--- src/rtl/misc_v_pkg.sv ---
// rtl/misc_v_pkg.sv - ALU opcode constants and issue controller state encoding
package misc_v_pkg;

  localparam logic [2:0] ALU_ADD = 3'd0;
  localparam logic [2:0] ALU_SUB = 3'd1;
  localparam logic [2:0] ALU_OR  = 3'd2;
  localparam logic [2:0] ALU_AND = 3'd3;
  localparam logic [2:0] ALU_SHL = 3'd4;
  localparam logic [2:0] ALU_SHR = 3'd5;
  localparam logic [2:0] ALU_XOR = 3'd6;
  localparam logic [2:0] ALU_CLR = 3'd7;

  typedef enum logic [1:0] {
    IDLE = 2'd0,
    WAIT = 2'd1,
    CAPT = 2'd2
  } state_t;

endpackage

--- src/rtl/alu_rsp_fifo.sv ---
// rtl/alu_rsp_fifo.sv - synchronous response FIFO with flush and registered occupancy count
module alu_rsp_fifo #(
  parameter int W     = 21,
  parameter int DEPTH = 2
) (
  input  logic                     CLK,
  input  logic                     RST_N,
  input  logic                     flush,
  input  logic                     push,
  input  logic [W-1:0]             wdata,
  input  logic                     pop,
  output logic [W-1:0]             rdata,
  output logic                     full,
  output logic                     empty,
  output logic [$clog2(DEPTH):0]   count
);

  localparam int AW = $clog2(DEPTH);

  logic [W-1:0]  mem [DEPTH];
  logic [AW-1:0] wp;
  logic [AW-1:0] rp;

  // Pointers wrap naturally because DEPTH is a power of two.
  always_ff @(posedge CLK or negedge RST_N) begin
    if (!RST_N) begin
      wp    <= '0;
      rp    <= '0;
      count <= '0;
    end else if (flush) begin
      wp    <= '0;
      rp    <= '0;
      count <= '0;
    end else begin
      if (push) wp <= wp + 1'b1;
      if (pop)  rp <= rp + 1'b1;
      count <= count + {{AW{1'b0}}, push} - {{AW{1'b0}}, pop};
    end
  end

  always_ff @(posedge CLK) begin
    if (push && !flush) mem[wp] <= wdata;
  end

  assign rdata = mem[rp];
  assign full  = (count == (AW+1)'(DEPTH));
  assign empty = (count == '0);

endmodule

--- src/rtl/alu_issue_ctrl.sv ---
// rtl/alu_issue_ctrl.sv - single-op-in-flight issue controller for the registered ALU
module alu_issue_ctrl
  import misc_v_pkg::*;
#(
  parameter int DATA_W    = 16,
  parameter int TAG_W     = 4,
  parameter int ALU_LAT   = 1,
  parameter int RSP_DEPTH = 2
) (
  input  logic              CLK,
  input  logic              RST_N,
  input  logic              flush,
  input  logic              req_valid,
  output logic              req_ready,
  input  logic [2:0]        req_op,
  input  logic [DATA_W-1:0] req_a,
  input  logic [DATA_W-1:0] req_b,
  input  logic [TAG_W-1:0]  req_tag,
  output logic [DATA_W-1:0] alu_a,
  output logic [DATA_W-1:0] alu_b,
  output logic [2:0]        alu_op,
  input  logic [DATA_W-1:0] alu_result,
  input  logic              alu_zero,
  output logic              rsp_valid,
  input  logic              rsp_ready,
  output logic [DATA_W-1:0] rsp_result,
  output logic              rsp_zero,
  output logic [TAG_W-1:0]  rsp_tag
);

  localparam int FW = DATA_W + 1 + TAG_W;
  localparam int CW = (ALU_LAT > 1) ? $clog2(ALU_LAT) : 1;
  localparam int AW = $clog2(RSP_DEPTH);

  state_t           state;
  state_t           state_nxt;
  logic [CW-1:0]    cnt;
  logic [CW-1:0]    cnt_nxt;
  logic [TAG_W-1:0] tag_q;

  logic             accept;
  logic             push;
  logic             pop;
  logic             full;
  logic             empty;
  logic [AW:0]      count;
  logic [FW-1:0]    rdata;

  assign rsp_valid = (count != '0);
  assign pop       = rsp_valid && rsp_ready;
  // A same-cycle pop frees a slot, so a full FIFO being drained still accepts.
  assign req_ready = RST_N && (state == IDLE) && !flush && (!full || pop);
  assign accept    = req_valid && req_ready;
  assign push      = (state == CAPT) && !flush;

  always_comb begin
    state_nxt = state;
    cnt_nxt   = cnt;
    case (state)
      IDLE: begin
        if (accept) begin
          state_nxt = WAIT;
          cnt_nxt   = '0;
        end
      end
      WAIT: begin
        if (cnt == CW'(ALU_LAT - 1)) state_nxt = CAPT;
        else                         cnt_nxt   = cnt + 1'b1;
      end
      CAPT:    state_nxt = IDLE;
      default: state_nxt = IDLE;
    endcase
    if (flush) begin
      state_nxt = IDLE;
      cnt_nxt   = '0;
    end
  end

  // Operands and tag stay registered until the next accept; flush leaves them alone.
  always_ff @(posedge CLK or negedge RST_N) begin
    if (!RST_N) begin
      state  <= IDLE;
      cnt    <= '0;
      alu_a  <= '0;
      alu_b  <= '0;
      alu_op <= ALU_CLR;
      tag_q  <= '0;
    end else begin
      state <= state_nxt;
      cnt   <= cnt_nxt;
      if (accept) begin
        alu_a  <= req_a;
        alu_b  <= req_b;
        alu_op <= req_op;
        tag_q  <= req_tag;
      end
    end
  end

  alu_rsp_fifo #(
    .W     (FW),
    .DEPTH (RSP_DEPTH)
  ) u_fifo (
    .CLK   (CLK),
    .RST_N (RST_N),
    .flush (flush),
    .push  (push),
    .wdata ({alu_result, alu_zero, tag_q}),
    .pop   (pop),
    .rdata (rdata),
    .full  (full),
    .empty (empty),
    .count (count)
  );

  assign {rsp_result, rsp_zero, rsp_tag} = empty ? '0 : rdata;

endmodule

--- config.mk ---
export PLATFORM = asap7
export DESIGN_NAME = alu_issue_ctrl
export DESIGN_NICKNAME = d
export VERILOG_FILES = /design/src/rtl/misc_v_pkg.sv /design/src/rtl/alu_rsp_fifo.sv /design/src/rtl/alu_issue_ctrl.sv
export SDC_FILE = /design/constraint.sdc
export NUM_CORES = 1
export LEC_CHECK = 0
export ABC_AREA = 1
export BUFFER_PORTS_ARGS = -buffer_cell BUFx4_ASAP7_75t_R
export CAP_MARGIN = 20
export CORE_ASPECT_RATIO = 0.9
export CORE_MARGIN = 0.75
export CORE_UTILIZATION = 54
export CORNER = TC
export CTS_CLUSTER_DIAMETER = 40
export DETAILED_ROUTE_END_ITERATION = 16
export GPL_TIMING_DRIVEN = 0
export PLACE_DENSITY = 0.8
export SLEW_MARGIN = 20
export SYNTH_ARGS = -nofsm -noshare
export SYNTH_HDL_FRONTEND = slang
export SYNTH_SLANG_ARGS = --single-unit
--- constraint.sdc ---
# times in ps, capacitances in fF
create_clock -name CLK -period 250 [get_ports CLK]
set_input_delay 12.5 -clock CLK [delete_from_list [all_inputs] [get_ports CLK]]
set_output_delay 12.5 -clock CLK [all_outputs]
set_load 2 [all_outputs]
==> tab_implementation.tex, run 1 <==
\begin{tabular}{lr}
\hline
Metric & Value \\
\hline
\multicolumn{2}{l}{\textbf{Critical path}} \\
Peak fanout along the critical path & 5 \\
Crit. End Element & primary output \\
Crit path launch type & flip-flop \\
Number of cells on the worst reg-to-reg path & 8 \\
Reg-to-reg startpoint & u\_fifo.count[0]\$\_DFF\_PN0\_ \\
Worst setup path startpoint & u\_fifo.count[0]\$\_DFF\_PN0\_ \\
Type of the worst setup path & flip-flop to primary output \\
Data arrival, critical path & $\sim$260 ps \\
Slack of the worst reg-to-reg path & 0.7 ps \\
Endpoint of the worst register-to-register path & alu\_b[2]\$\_DFFE\_PN0P\_ \\
CP required & 238 ps \\
\multicolumn{2}{l}{\textbf{Die}} \\
Number of placed I/O pins & 119 \\
Vertical die dimension & 11.44 µm \\
Die X & 12.54 µm \\
Total Die Area & roughly 140 µm² \\
Site Rows & 36 \\
Placeable Area & between 100 and 150 µm² \\
Starting density of the core & 55.32\% \\
\multicolumn{2}{l}{\textbf{Status}} \\
Status & finished with violations \\
Violations in the final reports & setup timing \\
\multicolumn{2}{l}{\textbf{Route}} \\
Number of optimization iterations in the first detailed-route pass & 3 \\
Via density per instance & around 6.0 \\
DRC Markers & 0 \\
DRC marker count from the first detailed-route iteration & 73 \\
Wire per inst & between 1.5 and 2 µm \\
Post-detailed-route count of antenna-violating nets & 0 \\
Drt total wl & 1395 µm \\
Number of vias after detailed routing & 4,985 \\
\multicolumn{2}{l}{\textbf{Timing}} \\
Post-route clock skew & 4.584 ps \\
Total count of hold-check failures in the final report & 0 \\
Slew @ Worst Pin & roughly 220 ps \\
Final critical-path required period & approximately 280 ps \\
WHS & about 2.7 ps \\
Total of endpoints with negative setup slack in the final report & 23 \\
Pins Over Slew Limit & 0 \\
Unrepaired setup endpoints after global routing & true \\
Worst slew margin relative to its limit & 31.89\% \\
Worst-case setup margin in the final layout & -25.03 ps \\
Top achievable clock speed & 3.636 GHz \\
Ratio of final minimum period to clock period & 110.0\% \\
\multicolumn{2}{l}{\textbf{Placement}} \\
Detailed-placement wirelength estimate & 837.7 µm \\
Final weighted congestion in routability-driven placement & around 0.56 \\
Post-placement setup slack & -4.980 ps \\
IO Port Bufs & 118 \\
\multicolumn{2}{l}{\textbf{Synthesis}} \\
Number of synthesis warnings & 1 \\
Area of the mapped netlist & 59.24 µm² \\
Netlist cell types & 21 \\
Flop and latch count out of synthesis & 87 \\
Synthesized area per cell & 0.1368 µm² \\
Sequential element share of the synthesized area & around 49\% \\
Synthesized netlist cell count & 433 \\
\multicolumn{2}{l}{\textbf{GRT}} \\
GRT Util Overall & 11.41\% \\
Overflow after GRT & 0 \\
First-pass GRT wire length & 2207 µm \\
Pin count of the biggest net entering global routing & 46 \\
Number of global-route vias before repair & 4,919 \\
\multicolumn{2}{l}{\textbf{Clock network}} \\
Insertion delay of the later-clocked pin in the worst-skew pair & 65 ps \\
Clock tree buffer depth & 2 \\
H-tree levels & 3 \\
Clock tree from TritonCTS & done \\
Clock net sink count & slightly below 90 \\
Library cell used as clock root buffer & BUFx4 \\
Clock transition time at the flip-flop clock pins of the worst setup and hold paths & 29 ps \\
Total CTS buffers & 9 \\
\multicolumn{2}{l}{\textbf{Cells and area}} \\
Share of final-layout standard cells stronger than drive strength 1 & between 40\% and 50\% \\
Count of nets after finishing & 808 \\
Relative area change from synthesis to final layout & 50.85\% \\
Antenna diode count & 0 \\
Most common cell after layout, fill and taps aside & BUFx2 \\
Fill cell count & approximately 450 \\
Commonest cells after routing, fill and taps aside & BUFx2, BUFx4, INVx1 \\
\multicolumn{2}{l}{\textbf{Worst hold path}} \\
Endpoint of the worst hold-timing path & alu\_b[14]\$\_DFFE\_PN0P\_ \\
Origin of the worst min-delay path & req\_b[14] \\
Type of the most critical hold path & input port to flip-flop \\
Count of cells along the worst hold path & 5 \\
\multicolumn{2}{l}{\textbf{Power}} \\
Power per cell area & roughly 13,000 mW/mm² \\
Worst-case vdd ir drop & 0.006817 V \\
Total leakage power & around 78 nW \\
Total power after layout & 0.001131 W \\
\multicolumn{2}{l}{\textbf{Job}} \\
Max Cap Viol & 0 \\
\hline
\end{tabular}
[per-stage QoR]
stage	area [µm²]	setup TNS, ps	util [%]	instances
floorplan	61.16	0	-	477
global route	89.36	-775.6	83.46	824
CTS	87.61	-488.8	81.82	808
global placement	75.31	-6.471	70.33	667
detailed placement	75.31	-46.63	70.33	667
finish	89.36	-481.5	83.46	824
[power by group]
| group | switching [W] | total (W) | internal, W |
|---|---|---|---|
| registers | 0.0000429 | 0.000517 | 0.000474 |
| clock network | 0.000152 | 0.000273 | 0.000120 |
| logic | 0.000162 | 0.000341 | 0.000179 |
| total | 0.000358 | 0.00113 | 0.000773 |
[synthesized netlist by cell type]
| cell | n | share of area [%] |
|---|---|---|
| DFFHQNx1 | 42 | 21 |
| NOR2x2 | 2 | 0.49 |
| NOR3x1 | 1 | 0.27 |
| OR2x2 | 1 | 0.15 |
| NAND3x1 | 3 | 0.81 |
| BUFx2 | 22 | 2.7 |
| BUFx3 | 4 | 0.59 |
| NOR2x1 | 46 | 6.8 |
| AOI21x1 | 22 | 4.3 |
| INVx3 | 2 | 0.25 |
| AND3x1 | 3 | 0.44 |
| TIEHIx1 | 1 | 0.074 |
| AO21x1 | 65 | 9.6 |
| NAND2x2 | 2 | 0.49 |
| OR3x1 | 1 | 0.15 |
| INVx1 | 86 | 6.3 |
| DFFASRHQNx1 | 45 | 29 |
| OAI21x1 | 79 | 16 |
| BUFx12f | 2 | 0.89 |
| AND2x2 | 3 | 0.44 |
| NAND2x1 | 1 | 0.15 |
[worst max-delay path, stage by stage, from the launching register on]
cell         delay [ps]
DFFASRHQNx1          78
AND2x4               35
BUFx6f               21
AO21x1               26
AOI21x1              16
BUFx4f               21
[logic make-up (layout without fill, tap and decap cells)]
group	count (synthesis)	count (layout)	synth area share (%)
flip-flops	87	87	49.47
other	1	45	0.07384
buffers and inverters	116	391	10.78
AND/OR/NAND/NOR	63	63	10.19
AO/OA/AOI/OAI	166	166	29.49
[repair_timing]
action | in CTS | in global routing
pin swaps | 3 | 1
hold buffers | 119 | 5
setup buffers | 4 | 11
hold endpoints to repair | 124 | 5
endpoints found under the setup margin | 22 | 59
cloned | 2 | 2
resized for setup | 48 | 12
[how the worst max path moves through the flow]
| stage | end | slack, ps | cells after the start |
|---|---|---|---|
| 6_report | rsp_result[0] | -25 | 5 |
| 5_1_grt | rsp_result[15] | -34 | 5 |
| 4_1_cts | rsp_tag[1] | -25 | 5 |
| 3_5_place_dp | tag_q[2]$_DFFE_PN0P_ | -5 | 7 |
| 3_3_place_gp | alu_a[8]$_DFFE_PN0P_ | -1 | 7 |
| 2_1_floorplan | u_fifo.mem[0][0]$_DFFE_PP_ | 24 | 5 |
[layout make-up]
class / instances / area (µm²) / share of cell area, %
tap: 72 / 2.100 / 2.349
clock buffer: 11 / 1.429 / 1.599
multi-input combinational: 229 / 23.56 / 26.37
inverter: 88 / 3.966 / 4.438
timing repair buffer: 261 / 23.56 / 26.37
tie: 45 / 1.968 / 2.203
clock inverter: 5 / 0.6853 / 0.7668
sequential: 87 / 29.31 / 32.79
buffer: 26 / 2.785 / 3.116
[sequential cells by signal, indices dropped and copies added (netlist names)]
register and cells:
u_fifo.rp 1, state 2, alu_a 16, alu_b 16, tag_q 4, alu_op 3
u_fifo.count 2, u_fifo.mem 42, u_fifo.wp 1
[layer usage]
metal | vias to the layer above | track usage, % | wire length [µm]
M6 | 0 | 0 | 0
M3 | 298 | 24.20 | 736
M7 | - | 0 | 0
M1 | 1942 | - | -
M4 | 65 | 3.070 | 129
M2 | 2680 | 24.86 | 482
M5 | 0 | 3.400 | 46
Note: power is estimated with default switching activity, not from simulation.
==> inputs of run 2 (changes only) <==
Settings changed: PLACE_DENSITY 0.8 to 0.87.
==> run 2 against run 1 <==
The run still ends with setup timing unresolved. Final area up 1.4%. Critical path depth unchanged. Die area stayed put. Power is 4.8% higher. Critical path type unchanged. Highest routed layer unchanged.
==> tab_implementation.tex, run 2 (same netlist as run 1, synthesis figures left out) <==
\begin{tabular}{lr}
\hline
Metric & Value \\
\hline
\multicolumn{2}{l}{\textbf{Status}} \\
Status & finished with violations \\
Violations in the final reports & setup timing \\
\multicolumn{2}{l}{\textbf{Critical path}} \\
CP required & 238 ps (about the same) \\
Number of cells on the worst reg-to-reg path & 9 (+1) \\
Endpoint of the worst register-to-register path & alu\_b[8]\$\_DFFE\_PN0P\_ \\
Type of the worst setup path & flip-flop to primary output \\
Slack of the worst reg-to-reg path & -9 ps (-10 ps) \\
Peak fanout along the critical path & 5 (unchanged) \\
Crit path launch type & flip-flop \\
Crit. End Element & primary output \\
Data arrival, critical path & 264 ps (+2 ps) \\
Reg-to-reg startpoint & u\_fifo.count[0]\$\_DFF\_PN0\_ \\
\multicolumn{2}{l}{\textbf{Power}} \\
Switching power share of the total & 30.98\% (-0.64 points) \\
Clock share of power & 27.2\% (+3.1 points) \\
Total leakage power & 79.59 nW (+2.5\%) \\
Worst-case vdd ir drop & 0.007947 V (+17\%) \\
Net switching power of the design & 0.0003673 W (+2.7\%) \\
Power share of the sequential group & 43.6\% (-2.1 points) \\
Internal power & 0.0008182 W (+5.8\%) \\
Comb power frac & 29.1\% (-1.1 points) \\
Power per cell area & 13,090 mW/mm² (+3.4\%) \\
\multicolumn{2}{l}{\textbf{Die}} \\
Vertical die dimension & 11.44 µm (unchanged) \\
Starting density of the core & 55.32\% (unchanged) \\
Site Rows & 36 (unchanged) \\
Total Die Area & 143.4 µm² (unchanged) \\
Die X & 12.54 µm (unchanged) \\
Placeable Area & 107.1 µm² (unchanged) \\
Number of placed I/O pins & 119 (unchanged) \\
\multicolumn{2}{l}{\textbf{Route}} \\
Post-detailed-route count of antenna-violating nets & 0 (unchanged) \\
Routed M2 length & 479 µm (-0.62\%) \\
Sum of M4 wire segment lengths after detailed routing & 157 µm (+22\%) \\
Topmost layer with routed signal wires & M5 \\
Drt total wl & 1477 µm (+5.9\%) \\
Number of vias after detailed routing & 5,086 (+2.0\%) \\
Wire per inst & 1.792 µm (+5.9\%) \\
M3 WL & 793 µm (+7.7\%) \\
Via density per instance & 6.172 (+2.0\%) \\
Number of optimization iterations in the first detailed-route pass & 3 (unchanged) \\
DRC marker count from the first detailed-route iteration & 97 (+33\%) \\
DRC Markers & 0 (unchanged) \\
\multicolumn{2}{l}{\textbf{Cells and area}} \\
Max reg flops & 42 (unchanged) \\
Storage element area & 29.31 µm² (unchanged) \\
Post-Layout Cell Count & 824 (unchanged) \\
Final instance area & 90.60 µm² (+1.4\%) \\
Most flop-heavy register & u\_fifo.mem \\
Share of final-layout standard cells stronger than drive strength 1 & 42.55\% (+0.53 points) \\
Relative area change from synthesis to final layout & 52.94\% \\
Biggest registers after layout & u\_fifo.mem: 42 flops, alu\_a: 16 flops, alu\_b: 16 flops \\
Fill cell count & 401 (-9.9\%) \\
Area of the multi-input gates & 23.82 µm² (+1.1\%) \\
Most common cell after layout, fill and taps aside & BUFx2 \\
Count of nets after finishing & 808 (unchanged) \\
Antenna diode count & 0 (unchanged) \\
Commonest cells after routing, fill and taps aside & BUFx2, BUFx4, INVx1 \\
\multicolumn{2}{l}{\textbf{Placement}} \\
Cell Area, Placed & 75.31 µm² (unchanged) \\
IO Port Bufs & 118 (unchanged) \\
Post-placement setup slack & -1.924 ps (+3.055 ps) \\
Final weighted congestion in routability-driven placement & 0.5961 (+6.7\%) \\
Placed cell count & 667 (unchanged) \\
Detailed-placement wirelength estimate & 850.5 µm (+1.5\%) \\
\multicolumn{2}{l}{\textbf{GRT}} \\
Pin count of the biggest net entering global routing & 46 (unchanged) \\
First-pass GRT wire length & 2352 µm (+6.6\%) \\
GRT Util Overall & 12.17\% (+0.77 points) \\
Number of global-route vias before repair & 5,175 (+5.2\%) \\
Overflow after GRT & 0 (unchanged) \\
\multicolumn{2}{l}{\textbf{Clock network}} \\
Insertion delay of the later-clocked pin in the worst-skew pair & 64 ps (about the same) \\
H-tree levels & 3 (unchanged) \\
Clock transition time at the flip-flop clock pins of the worst setup and hold paths & 30 ps (about the same) \\
Library cell used as clock root buffer & BUFx4 \\
Total CTS buffers & 9 (unchanged) \\
Clock tree from TritonCTS & done \\
Clock tree buffer depth & 2 (unchanged) \\
Clock net sink count & 87 (unchanged) \\
\multicolumn{2}{l}{\textbf{Job}} \\
Max Cap Viol & 0 (unchanged) \\
\multicolumn{2}{l}{\textbf{Worst hold path}} \\
Endpoint of the worst hold-timing path & alu\_b[3]\$\_DFFE\_PN0P\_ \\
Origin of the worst min-delay path & req\_b[3] \\
Count of cells along the worst hold path & 5 (unchanged) \\
Type of the most critical hold path & input port to flip-flop \\
\multicolumn{2}{l}{\textbf{Timing}} \\
Final critical-path required period & 276.5 ps (+1.509 ps) \\
Total count of hold-check failures in the final report & 0 (unchanged) \\
Pins Over Slew Limit & 0 (unchanged) \\
Slew @ Worst Pin & 204.0 ps (-13.92 ps) \\
Worst-case setup margin in the final layout & -26.53 ps (-1.509 ps) \\
Unrepaired setup endpoints after global routing & true \\
Ratio of final minimum period to clock period & 110.6\% (+0.60 points) \\
Worst slew margin relative to its limit & 36.24\% (+4.3 points) \\
Top achievable clock speed & 3.616 GHz (-0.55\%) \\
Total of endpoints with negative setup slack in the final report & 40 (+74\%) \\
Post-route clock skew & 3.787 ps (-0.7965 ps) \\
\hline
\end{tabular}
## run 2: critical path, stage by stage (launching register included)
cell and delay (ps):
DFFASRHQNx1 78, AND2x4 35, BUFx3 23, AO21x1 25, AOI21x1 15, BUFx4f 22
## run 2: worst max path at each step
stage	slack [ps]	startpoint	depth (start not counted)	endpoint
3_3_place_gp	1	RST_N	7	alu_a[15]$_DFFE_PN0P_
2_1_floorplan	24	state[0]$_DFFE_PN0P_	5	u_fifo.mem[0][0]$_DFFE_PP_
4_1_cts	-31	u_fifo.count[0]$_DFF_PN0_	5	rsp_tag[0]
5_1_grt	-34	u_fifo.count[0]$_DFF_PN0_	5	rsp_tag[1]
6_report	-27	u_fifo.count[0]$_DFF_PN0_	5	rsp_result[15]
3_5_place_dp	-2	RST_N	7	alu_a[15]$_DFFE_PN0P_
## run 2: repair_timing
action	CTS	global route
endpoints found under the hold margin	124	6
hold buffers	119	6
pin swaps	4	3
setup buffers	3	10
cloned	2	1
gates resized for setup	49	21
setup endpoints to repair	22	82
## run 2: cell type report
| cell class | count | area share, % |
|---|---|---|
| repair buffers | 259 | 25.93 |
| multi-input cells | 229 | 26.30 |
| clock buffers | 12 | 2.108 |
| well taps | 72 | 2.317 |
| flip-flops and latches | 87 | 32.35 |
| inverters | 88 | 4.409 |
| plain buffers | 28 | 3.492 |
| clock inverters | 4 | 0.9334 |
| tie cells | 45 | 2.173 |
## run 2: power by group through the flow
stage | registers, W | logic, W | clock network (W)
6_report | 0.000517 | 0.000345 | 0.000323
4_1_cts | 0.000516 | 0.000332 | 0.000323
3_3_place_gp | 0.000529 | 0.000293 | 0
3_5_place_dp | 0.000530 | 0.000296 | 0
2_1_floorplan | 0.000526 | 0.000193 | 0
5_1_grt | 0.000521 | 0.000363 | 0.000336
## run 2: per-stage QoR
stage / setup TNS (ps) / hold slack, ps / power, W / util [%]
after detailed placement: -2.480 / 38.79 / 0.0008269 / 70.33
after global placement: 0 / 38.40 / 0.0008217 / 70.33
after floorplan: 0 / -14.17 / 0.0007197 / -
after global routing: -932.4 / 0.5890 / 0.001220 / 84.61
after CTS: -614.1 / 0.9931 / 0.001172 / 82.34
final: -618.5 / 1.405 / 0.001186 / 84.61
## run 2: routing by layer
metal / GRT usage (%) / vias up
M1: - / 1940
M2: 25.06 / 2689
M3: 26.60 / 383
M4: 4.075 / 74
M5: 3.400 / 0
M6: 0 / 0
M7: 0 / -
